<file path="src/rtl/alu_pkg.sv">
// Shared opcodes, widths and payload types for the ALU command sequencer.
package alu_pkg;

    localparam int unsigned DATA_W = 4;
    localparam int unsigned FLAG_W = 1;
    localparam int unsigned OP_W   = 3;

    typedef enum logic [OP_W-1:0] {
        OP_ADD = 3'b000,
        OP_SUB = 3'b001,
        OP_INC = 3'b010,
        OP_DEC = 3'b011,
        OP_AND = 3'b100,
        OP_OR  = 3'b101,
        OP_XOR = 3'b110,
        OP_NOT = 3'b111
    } alu_op_e;

    typedef struct packed {
        alu_op_e             op;
        logic                use_acc;
        logic [DATA_W-1:0]   a;
        logic [DATA_W-1:0]   b;
    } alu_cmd_t;

    typedef enum logic [1:0] {
        ST_IDLE  = 2'd0,
        ST_BUSY  = 2'd1,
        ST_STALL = 2'd2
    } seq_state_e;

endpackage

</file>
<file path="src/rtl/alu_core.sv">
// Combinational 4-bit ALU: arithmetic ops report carry/borrow in c, logic ops clear it.
module alu_core
    import alu_pkg::*;
(
    input  alu_op_e           op,
    input  logic [DATA_W-1:0] a,
    input  logic [DATA_W-1:0] b,
    output logic [DATA_W-1:0] y,
    output logic [FLAG_W-1:0] c
);

    logic [DATA_W:0] wide;

    // One extra bit holds carry out (add) or borrow (subtract wraps to bit DATA_W).
    always_comb begin
        wide = '0;
        case (op)
            OP_ADD:  wide = {1'b0, a} + {1'b0, b};
            OP_SUB:  wide = {1'b0, a} - {1'b0, b};
            OP_INC:  wide = {1'b0, a} + (DATA_W+1)'(1);
            OP_DEC:  wide = {1'b0, a} - (DATA_W+1)'(1);
            OP_AND:  wide = {1'b0, a & b};
            OP_OR:   wide = {1'b0, a | b};
            OP_XOR:  wide = {1'b0, a ^ b};
            OP_NOT:  wide = {1'b0, ~a};
            default: wide = '0;
        endcase
    end

    assign y = wide[DATA_W-1:0];
    assign c = FLAG_W'(wide[DATA_W]);

endmodule

</file>
<file path="src/rtl/alu_cmd_seq.sv">
// Command FIFO feeding the ALU, with an accumulator and a registered response slot.
module alu_cmd_seq
    import alu_pkg::*;
#(
    parameter int unsigned DEPTH = 4
) (
    input  logic              clk,
    input  logic              rst_n,
    input  logic              clr,
    input  logic              cmd_valid,
    output logic              cmd_ready,
    input  logic [OP_W-1:0]   cmd_op,
    input  logic [DATA_W-1:0] cmd_a,
    input  logic [DATA_W-1:0] cmd_b,
    input  logic              cmd_use_acc,
    output logic              rsp_valid,
    input  logic              rsp_ready,
    output logic [DATA_W-1:0] rsp_y,
    output logic [FLAG_W-1:0] rsp_c,
    output logic              rsp_z
);

    localparam int unsigned PTR_W = $clog2(DEPTH);
    localparam int unsigned CNT_W = PTR_W + 1;

    alu_cmd_t          mem_q [DEPTH];
    alu_cmd_t          mem_d [DEPTH];
    logic [PTR_W-1:0]  wr_ptr_q, wr_ptr_d;
    logic [PTR_W-1:0]  rd_ptr_q, rd_ptr_d;
    logic [CNT_W-1:0]  count_q, count_d;
    logic              cmd_ready_q, cmd_ready_d;
    logic              rsp_valid_q, rsp_valid_d;
    logic [DATA_W-1:0] rsp_y_q, rsp_y_d;
    logic [FLAG_W-1:0] rsp_c_q, rsp_c_d;
    logic              rsp_z_q, rsp_z_d;
    logic [DATA_W-1:0] acc_q, acc_d;
    seq_state_e        state_q, state_d;

    alu_cmd_t          head;
    logic [DATA_W-1:0] op_a;
    logic [DATA_W-1:0] alu_y;
    logic [FLAG_W-1:0] alu_c;
    logic              push;
    logic              exec;

    // Head operand selection: accumulator already holds the previous execute's result.
    assign head = mem_q[rd_ptr_q];
    assign op_a = head.use_acc ? acc_q : head.a;
    assign push = cmd_valid && cmd_ready_q;
    assign exec = (count_q != '0) && (!rsp_valid_q || rsp_ready);

    alu_core u_alu_core (
        .op (head.op),
        .a  (op_a),
        .b  (head.b),
        .y  (alu_y),
        .c  (alu_c)
    );

    // Next-state logic for FIFO, response slot, accumulator and sequencer state.
    always_comb begin
        mem_d       = mem_q;
        wr_ptr_d    = wr_ptr_q;
        rd_ptr_d    = rd_ptr_q;
        count_d     = count_q;
        rsp_valid_d = rsp_valid_q;
        rsp_y_d     = rsp_y_q;
        rsp_c_d     = rsp_c_q;
        rsp_z_d     = rsp_z_q;
        acc_d       = acc_q;
        state_d     = state_q;

        if (push) begin
            mem_d[wr_ptr_q] = '{op: alu_op_e'(cmd_op), use_acc: cmd_use_acc, a: cmd_a, b: cmd_b};
            wr_ptr_d        = wr_ptr_q + PTR_W'(1);
        end

        if (exec) begin
            rd_ptr_d    = rd_ptr_q + PTR_W'(1);
            rsp_valid_d = 1'b1;
            rsp_y_d     = alu_y;
            rsp_c_d     = alu_c;
            rsp_z_d     = (alu_y == '0);
            acc_d       = alu_y;
        end else if (rsp_valid_q && rsp_ready) begin
            rsp_valid_d = 1'b0;
        end

        if (push && !exec) begin
            count_d = count_q + CNT_W'(1);
        end else if (!push && exec) begin
            count_d = count_q - CNT_W'(1);
        end

        case (state_q)
            ST_IDLE: state_d = push ? ST_BUSY : ST_IDLE;
            default: begin
                if ((count_d == '0) && !rsp_valid_d) begin
                    state_d = ST_IDLE;
                end else if (rsp_valid_d && !exec && (count_d != '0)) begin
                    state_d = ST_STALL;
                end else begin
                    state_d = ST_BUSY;
                end
            end
        endcase

        if (clr) begin
            wr_ptr_d    = '0;
            rd_ptr_d    = '0;
            count_d     = '0;
            rsp_valid_d = 1'b0;
            rsp_y_d     = '0;
            rsp_c_d     = '0;
            rsp_z_d     = 1'b1;
            acc_d       = '0;
            state_d     = ST_IDLE;
        end

        cmd_ready_d = (count_d < CNT_W'(DEPTH));
    end

    // State registers with asynchronous flush on reset.
    always_ff @(posedge clk or negedge rst_n) begin
        if (!rst_n) begin
            for (int unsigned i = 0; i < DEPTH; i++) begin
                mem_q[i] <= '0;
            end
            wr_ptr_q    <= '0;
            rd_ptr_q    <= '0;
            count_q     <= '0;
            cmd_ready_q <= 1'b1;
            rsp_valid_q <= 1'b0;
            rsp_y_q     <= '0;
            rsp_c_q     <= '0;
            rsp_z_q     <= 1'b1;
            acc_q       <= '0;
            state_q     <= ST_IDLE;
        end else begin
            mem_q       <= mem_d;
            wr_ptr_q    <= wr_ptr_d;
            rd_ptr_q    <= rd_ptr_d;
            count_q     <= count_d;
            cmd_ready_q <= cmd_ready_d;
            rsp_valid_q <= rsp_valid_d;
            rsp_y_q     <= rsp_y_d;
            rsp_c_q     <= rsp_c_d;
            rsp_z_q     <= rsp_z_d;
            acc_q       <= acc_d;
            state_q     <= state_d;
        end
    end

    assign cmd_ready = cmd_ready_q;
    assign rsp_valid = rsp_valid_q;
    assign rsp_y     = rsp_y_q;
    assign rsp_c     = rsp_c_q;
    assign rsp_z     = rsp_z_q;

endmodule

</file>
<file path="config.mk">
export PLATFORM = asap7
export DESIGN_NAME = alu_cmd_seq
export DESIGN_NICKNAME = d
export VERILOG_FILES = /design/src/rtl/alu_pkg.sv /design/src/rtl/alu_core.sv /design/src/rtl/alu_cmd_seq.sv
export SDC_FILE = /design/constraint.sdc
export NUM_CORES = 1
export LEC_CHECK = 0
export BUFFER_PORTS_ARGS = -buffer_cell BUFx2_ASAP7_75t_R
export CORE_MARGIN = 3
export CORE_UTILIZATION = 40
export CORNER = BC
export CTS_CLUSTER_SIZE = 14
export DETAILED_ROUTE_END_ITERATION = 12
export REMOVE_ABC_BUFFERS = 1
export SYNTH_ARGS = -nofsm -noshare
export SYNTH_HDL_FRONTEND = slang
export SYNTH_SLANG_ARGS = --single-unit
</file>
<file path="constraint.sdc">
# times in ps, capacitances in fF
create_clock -name clk -period 770 [get_ports clk]
set_input_delay 38.5 -clock clk [delete_from_list [all_inputs] [get_ports clk]]
set_output_delay 38.5 -clock clk [all_outputs]
set_load 5 [all_outputs]
</file>
==> impl_metrics.toml, run 1 <==
[run_status]
status = "complete, no violations"

[global_route]
grt_pass1_wl_um = 1690
grt_usage = 0.0407
grt_pass1_vias = 3244
grt-ovfl-total = 0
grt_max_degree = 64

[floorplan]
die_w_um = 18.0
core_um2 = 138
initial_core_util = 0.414
die_h_um = 18.0
die-area_um2 = 322
io_pins = 25
num_rows = 43

[timing]
hold_ws_ps = 3.46
slew_headroom = 0.333
finalMaxSlewViolations = 0
finalWorstSetupSlack_ps = 323
hold_viol_final = 0
clock_skew_ps = 2.85
post-route-period-util = 0.580
grt_setup_unrepaired = "false"
tns_ps = 0
setup_viol = 0
worst_pin_slew_ps = 213
period_minus_slack_ps = 447
max_freq_mhz = 2240

[power_and_ir_drop]
p_leak_nw = 30.2
switching_power_mw = 0.339
pwr-share-clk = 0.111
power.share.switching = 0.415
ir_worst_vdd_mv = 3.05
intPower_mw = 0.478
seq_power_share = 0.246
power-per-cell-area_nw_per_um2 = 12900
combPwrFrac = 0.643

[synthesis]
syn-instance-count = 398
ys_ff_latch = 63
yosysUniqueCellTypes = 39
synth_flop_cell = "DFFASRHQNx1"
synthArstFlopShare = 1.00
seq_area_frac_synth = 0.418
yosysWarningCount = 1
mappedNetlistArea_um2 = 57.1
avgSynthCellArea_um2 = 0.144

[clocking]
cts_buffers = 9
max-clock-path-buffers = 2
clk_pin_slew_ps = 15
tritoncts = "built"
clock-root-buffer = "BUFx4"
postCtsSetupRepairBufs = 0
post_cts_resized = 0
clock_latency_ps = 47
cts.sinks = 63
htreeDepth = 3
ctsHoldBuffers = 0

[layout]
n_antenna_cell = 0
area_growth_pct = 11.1
layout.cells.most_common_list = "DFFASRHQNx1, TIEHIx1, NAND2x1"
drive_gt1_frac = 0.315
final_cell_area_um2 = 63.5
multiInputGateArea_um2 = 29.3
seq_area_um2 = 23.9
final_nets = 488
num-fill-cells = 739

[worst_setup_path]
cp.arrival_ps = 479
endpoint_kind = "register"
path_max_fanout = 19
critPathKind = "reg2reg"
crit_required_ps = 803
r2r-end = "rsp_z$_DFFE_PN1P_"
timing.rr.start = "rd_ptr_q[0]$_DFFE_PN0P_"
worst_setup_path_start_kind = "register"
r2r_cells = 13
r2r_setup_slack_ps = 323

[route]
dr.first_iter.drc_count = 49
vias = 3745
wl_per_cell_um = 1.92
drtAntennaViolNets = 0
drt-pass1-iter-count = 2
drt_wl_total_um = 1070
drc = 0
viasPerCell = 6.70

[worst_hold_path]
worstHoldStart = "clr"
hold_depth = 2
min_to = "rsp_valid$_DFFE_PN0P_"
hp-class = "in2reg"

[flow_run]
drv_cap = 0

[place]
dpl_cell_area_um2 = 61.8
portBuffers = 24
dp_worst_setup_slack_ps = 327
dp_hpwl_um = 751
routabilityCongestion = 0.540
[power by group through the flow]
stage | combinational (mW) | clock, mW | sequential (mW)
floorplan | 0.469 | 0 | 0.207
global placement | 0.522 | 0 | 0.204
detailed placement | 0.525 | 0 | 0.204
CTS | 0.527 | 0.0924 | 0.202
global route | 0.550 | 0.0965 | 0.204
finish | 0.525 | 0.0908 | 0.201
[per-layer routing]
layer	routed length (µm)	GRT usage
M2	480	0.101
M3	465	0.0675
M4	87	0.0144
M5	38	0.0171
M6	0	0
M7	0	0
[kinds of logic (layout without fill, tap and decap cells)]
group,count (synthesis),after routing,share of synthesized area
XOR/XNOR,8,8,0.0227
other,1,63,0.000766
buffers and inverters,61,74,0.0676
flip-flops,63,63,0.418
AO/OA/AOI/OAI,132,132,0.278
adder cells (fa/ha/maj),5,5,0.0140
AND/OR/NAND/NOR,128,128,0.199
[worst max path at each step]
stage	from	to	slack, ps
floorplan	rd_ptr_q[1]$_DFFE_PN0P_	rsp_z$_DFFE_PN1P_	314
CTS	rd_ptr_q[0]$_DFFE_PN0P_	rsp_z$_DFFE_PN1P_	324
global placement	rd_ptr_q[0]$_DFFE_PN0P_	rsp_z$_DFFE_PN1P_	332
global route	rd_ptr_q[0]$_DFFE_PN0P_	rsp_z$_DFFE_PN1P_	305
finish	rd_ptr_q[0]$_DFFE_PN0P_	rsp_z$_DFFE_PN1P_	323
detailed placement	rd_ptr_q[0]$_DFFE_PN0P_	rsp_z$_DFFE_PN1P_	327
[synth_stat cells, types with 6 or more instances]
cell	n	area (µm²)
OR4x1	6	0.612
AOI211x1	10	1.75
OR3x1	7	0.612
AND3x1	6	0.525
OA21x2	44	4.49
NAND2x1	62	5.42
AO21x1	28	2.45
DFFASRHQNx1	63	23.9
OA211x2	22	2.57
AND2x2	15	1.31
NOR2x1	25	2.19
AO211x2	6	1.40
INVx1	32	1.40
BUFx2	19	1.39
[layout make-up]
| type | instances | area share |
|---|---|---|
| well taps | 86 | 0.0395 |
| inverters | 34 | 0.0239 |
| tie cells | 63 | 0.0434 |
| repair buffers | 25 | 0.0289 |
| clock buffers | 15 | 0.0255 |
| flip-flops and latches | 63 | 0.376 |
| multi-input cells | 273 | 0.462 |
[metrics by stage]
stage | utilization | std cells | power [mW]
floorplan | - | 433 | 0.676
global placement | 0.448 | 544 | 0.726
detailed placement | 0.448 | 544 | 0.730
CTS | 0.460 | 559 | 0.821
global route | 0.460 | 559 | 0.851
finish | 0.460 | 559 | 0.817
[worst max-delay path, cell delays in order, from the launching register on]
cell,delay [ps]
DFFASRHQNx1,92
INVx2,41
OA211x2,48
NOR2x1,29
OR2x2,28
AO21x1,16
AOI221x1,20
MAJx2,27
MAJx2,21
FAx1,32
NAND2x1,14
OA31x2,24
OA211x2,21
AO31x2,16
[registers in the layout, summed over array words and instances (netlist names)]
name	count
acc_q	4
cmd_ready	1
count_q	3
mem_q	48
rd_ptr_q	2
rsp_c	1
rsp_valid	1
rsp_z	1
wr_ptr_q	2
Note: power is estimated with default switching activity, not from simulation.
==> inputs of run 2 (changes only) <==
- clock period: 770 -> 430 ps (I/O delays scaled with it)
==> run 2 against run 1 <==
Non-clock buffer count up 20. Power rose by 81%. Sequential power rose by 77%. Clock skew decreased by 0.52 ps. Largest cell class unchanged. Largest power group unchanged.
==> impl_metrics.toml, run 2 (synthesis results as in run 1) <==
[clocking]
cts_buffers = 9
max-clock-path-buffers = 2
clock_latency_ps = 46
cts.sinks = 63
clock-root-buffer = "BUFx4"
htreeDepth = 3
postCtsSetupRepairBufs = 0
ctsHoldBuffers = 16
clk_pin_slew_ps = 15
tritoncts = "built"
post_cts_resized = 0

[floorplan]
core_um2 = 138
num_rows = 43
io_pins = 25
die_h_um = 18.0
die_w_um = 18.0
die-area_um2 = 322
initial_core_util = 0.414

[route]
dr.first_iter.drc_count = 82
vias = 3787
drtAntennaViolNets = 0
drt-m2-wl_um = 486
wl_m4_um = 88
m3_length_um = 468
viasPerCell = 6.55
wl_per_cell_um = 1.87
drt_wl_total_um = 1080
drt-pass1-iter-count = 2
drc = 0

[layout]
num-fill-cells = 699
layout.cells.most_common_list = "DFFASRHQNx1, TIEHIx1, NAND2x1"
top_register = "mem_q"
multiInputGateArea_um2 = 29.3
instances_no_fill = 578
area_growth_pct = 13.8
utilization = 0.471
largest_register_ffs = 48
drive_gt1_frac = 0.341
final_nets = 508
seq_area_um2 = 23.9
n_antenna_cell = 0
top_regs = "mem_q x48, acc_q x4, count_q x3"

[worst_setup_path]
cp.arrival_ps = 423
path_max_fanout = 13
crit_required_ps = 463
endpoint_kind = "register"
worst_setup_path_start_kind = "register"
critPathKind = "reg2reg"

[global_route]
grt_pass1_wl_um = 1740
grt_max_degree = 64
grt_pass1_vias = 3468
grt-ovfl-total = 0
grt_usage = 0.0415

[timing]
slew_headroom = 0.233
worst_pin_slew_ps = 245
hold_ws_ps = 3.17
period_minus_slack_ps = 391
clock_skew_ps = 2.33
max_freq_mhz = 2560
hold_viol_final = 0
finalWorstSetupSlack_ps = 39.2
grt_setup_unrepaired = "false"
setup_viol = 0
post-route-period-util = 0.909
finalMaxSlewViolations = 0

[power_and_ir_drop]
ir_worst_vdd_mv = 5.53
power-per-cell-area_nw_per_um2 = 22700
p_leak_nw = 31.4

[place]
routabilityCongestion = 0.535
dp_hpwl_um = 773
dpl.cell_count = 548
dp_worst_setup_slack_ps = 42.6
portBuffers = 24

[worst_hold_path]
hp-class = "in2reg"

[run_status]
status = "complete, no violations"

[flow_run]
drv_cap = 0
==> run 2: cell type report <==
cell class              count  share of cell area
repair buffers             45              0.0516
inverters                  34              0.0233
multi-input cells         273               0.451
well taps                  86              0.0386
clock buffers              14              0.0253
tie cells                  63              0.0424
flip-flops and latches     63               0.367
==> run 2: path summary, 6_finish.rpt <==
| path | slack (ps) | startpoint | to | cells past startpoint |
|---|---|---|---|---|
| max in group asynchronous | 347 | rst_n | rsp_z$_DFFE_PN1P_ | 1 |
| hold reg to reg | 44 | acc_q[1]$_DFFE_PN0P_ | acc_q[1]$_DFFE_PN0P_ | 1 |
| hold / removal | 3 | cmd_b[1] | mem_q[37]$_DFFE_PN0P_ | 3 |
| setup / recovery | 39 | rd_ptr_q[1]$_DFFE_PN0P_ | rsp_z$_DFFE_PN1P_ | 13 |
| min in group asynchronous | 5 | rst_n | count_q[2]$_DFF_PN0_ | 1 |
| setup reg to reg | 39 | rd_ptr_q[1]$_DFFE_PN0P_ | rsp_z$_DFFE_PN1P_ | 13 |
==> run 2: report_power, final <==
part | total, mW | internal, mW | switching [mW] | leakage (nW)
sequential | 0.355 | 0.295 | 0.0598 | 7.52
clock | 0.166 | 0.0919 | 0.0736 | 1.30
combinational | 0.957 | 0.482 | 0.475 | 22.5
total | 1.48 | 0.869 | 0.608 | 31.4
==> run 2: per-layer routing <==
metal,global-route usage,up-vias,share of wire
M5,0.0174,0,0.036
M6,0,0,0
M3,0.0695,164,0.43
M7,0,-,0
M2,0.103,2133,0.45
M1,-,1469,-
M4,0.0142,21,0.081
==> run 2: through the flow <==
step                instance area [µm²]  total power, mW  TNS, ps
detailed placement                 62.2             1.31        0
floorplan                          57.5             1.21    -37.1
global route                       65.0             1.54        0
finish                             65.0             1.48        0
global placement                   62.2             1.31        0
CTS                                65.0             1.48        0
==> run 2: critical path, stage by stage (launching register included) <==
cell and delay [ps]:
DFFASRHQNx1 73, INVx2 38, AOI211x1 24, OR2x2 31, OR2x2 24, AO21x1 17, AOI221x1 19, MAJx2 24
MAJx2 18, FAx1 32, NAND2x1 13, OA31x2 24, OA211x2 21, AO31x2 16
==> inputs of run 3 (changes only) <==
- CORE_UTILIZATION: 40 -> 45
- RECOVER_POWER: unset -> 100
==> run 3 against run 2 <==
Critical path depth did not move. Setup slack got worse by 3.0 ps. First-iteration DRC count up 12%. Highest routed layer unchanged. Die area decreased by 7.5%. Non-clock buffer count rose by 5. Sequential power about the same. Design area grew 1.2%. Global-route usage increased by 0.42 points. Count of clock-buffer cells in the layout unchanged. Largest power group unchanged. Sequential share of layout area down 0.43 points. Hold slack got worse by 2.3 ps.
==> impl_metrics.toml, run 3 (synthesis results as in run 1) <==
[place]
dp_worst_setup_slack_ps = 41.1
routabilityCongestion = 0.556
dpl.cell_count = 543
dp_hpwl_um = 790
portBuffers = 24

[route]
drt-pass1-iter-count = 4
dr.first_iter.drc_count = 92
wl_per_cell_um = 1.91
drtAntennaViolNets = 0
drt_wl_total_um = 1100
viasPerCell = 6.66
vias = 3857
drc = 0

[floorplan]
initial_core_util = 0.471
core_um2 = 121
io_pins = 25
num_rows = 40
die_w_um = 17.3
die_h_um = 17.3
die-area_um2 = 298

[clocking]
post_cts_resized = 0
ctsHoldBuffers = 17
clk_pin_slew_ps = 17
cts.sinks = 63
clock-root-buffer = "BUFx4"
cts_buffers = 9
tritoncts = "built"
postCtsSetupRepairBufs = 0
clock_latency_ps = 47
max-clock-path-buffers = 2
htreeDepth = 3

[flow_run]
drv_cap = 0

[worst_setup_path]
endpoint_kind = "register"
path_max_fanout = 15
timing.rr.start = "rd_ptr_q[0]$_DFFE_PN0P_"
worst_setup_path_start_kind = "register"
setup.worst_path.start = "rd_ptr_q[0]$_DFFE_PN0P_"
critPathKind = "reg2reg"
r2r_setup_slack_ps = 36
cp.arrival_ps = 427
crit_required_ps = 463

[power_and_ir_drop]
power-per-cell-area_nw_per_um2 = 23200
total_power_mw = 1.53
p_leak_nw = 32.2
ir_worst_vdd_mv = 12.2

[layout]
top_regs = "mem_q x48, acc_q x4, count_q x3"
drive_gt1_frac = 0.351
n_antenna_cell = 0
largest_register_ffs = 48
utilization = 0.542
final_nets = 513
area_growth_pct = 15.1
instances_no_fill = 579
top_register = "mem_q"
layout.cells.most_common_list = "DFFASRHQNx1, TIEHIx1, NAND2x1"
num-fill-cells = 653

[global_route]
grt_pass1_wl_um = 1780
grt-ovfl-total = 0
grt_max_degree = 35
grt_pass1_vias = 3516
grt_usage = 0.0457

[timing]
slew_headroom = 0.434
grt_setup_unrepaired = "false"
finalMaxSlewViolations = 0
post-route-period-util = 0.916
finalWorstSetupSlack_ps = 36.2
worst_pin_slew_ps = 181
setup_viol = 0
max_freq_mhz = 2540
period_minus_slack_ps = 394
hold_viol_final = 0
clock_skew_ps = 3.22
tns_ps = 0

[worst_hold_path]
hp-class = "in2async"

[run_status]
status = "complete, no violations"
==> run 3: changes by cell type in the layout (fill, tap and decap cells not counted), sizes merged <==
cell,delta
BUF,+5
INV,+2
==> run 3: final timing paths <==
path,to,depth (start not counted)
min,wr_ptr_q[1]$_DFFE_PN0P_,2
max,rsp_z$_DFFE_PN1P_,13
min reg2reg,acc_q[1]$_DFFE_PN0P_,1
max reg2reg,rsp_z$_DFFE_PN1P_,13
min in group clk,mem_q[47]$_DFFE_PN0P_,3
max in group asynchronous,mem_q[29]$_DFFE_PN0P_,3
==> run 3: power by group <==
part	switching [mW]	internal [mW]
Sequential	0.0599	0.294
Clock	0.0845	0.131
Combinational	0.476	0.483
==> run 3: worst max-delay path: stages, from the launching register on <==
cell and delay, ps:
DFFASRHQNx1 58, INVx2 27, OA211x2 42, NOR2x1 30, OR2x2 29, AO21x1 16
AOI221x1 21, MAJx2 27, MAJx2 21, FAx1 34, NAND2x1 14, OA31x2 24
OA211x2 21, AO31x2 15
==> run 3: layout make-up <==
type                            instances  area (µm²)  area share
Tap cell                               80        2.33      0.0355
Sequential cell                        63        23.9       0.363
Timing Repair Buffer                   50        3.69      0.0561
Tie cell                               63        2.76      0.0419
Clock inverter                          2       0.175     0.00266
Clock buffer                           14        2.08      0.0317
Inverter                               34        1.52      0.0230
Multi-Input combinational cell        273        29.3       0.446
==> run 3: per-layer routing <==
layer	routed length (µm)	global-route usage
M2	486	0.110
M3	504	0.0806
M4	73	0.0141
M5	39	0.0190
M6	0	0
M7	0	0
==> run 3: stage by stage <==
| step | hold slack (ps) | cell area [µm²] |
|---|---|---|
| 2_1_floorplan | -4.29 | 57.5 |
| 3_3_place_gp | 35.8 | 62.1 |
| 3_5_place_dp | 35.6 | 62.1 |
| 4_1_cts | 0.389 | 65.6 |
| 5_1_grt | 0.102 | 65.8 |
| 6_report | 0.831 | 65.8 |
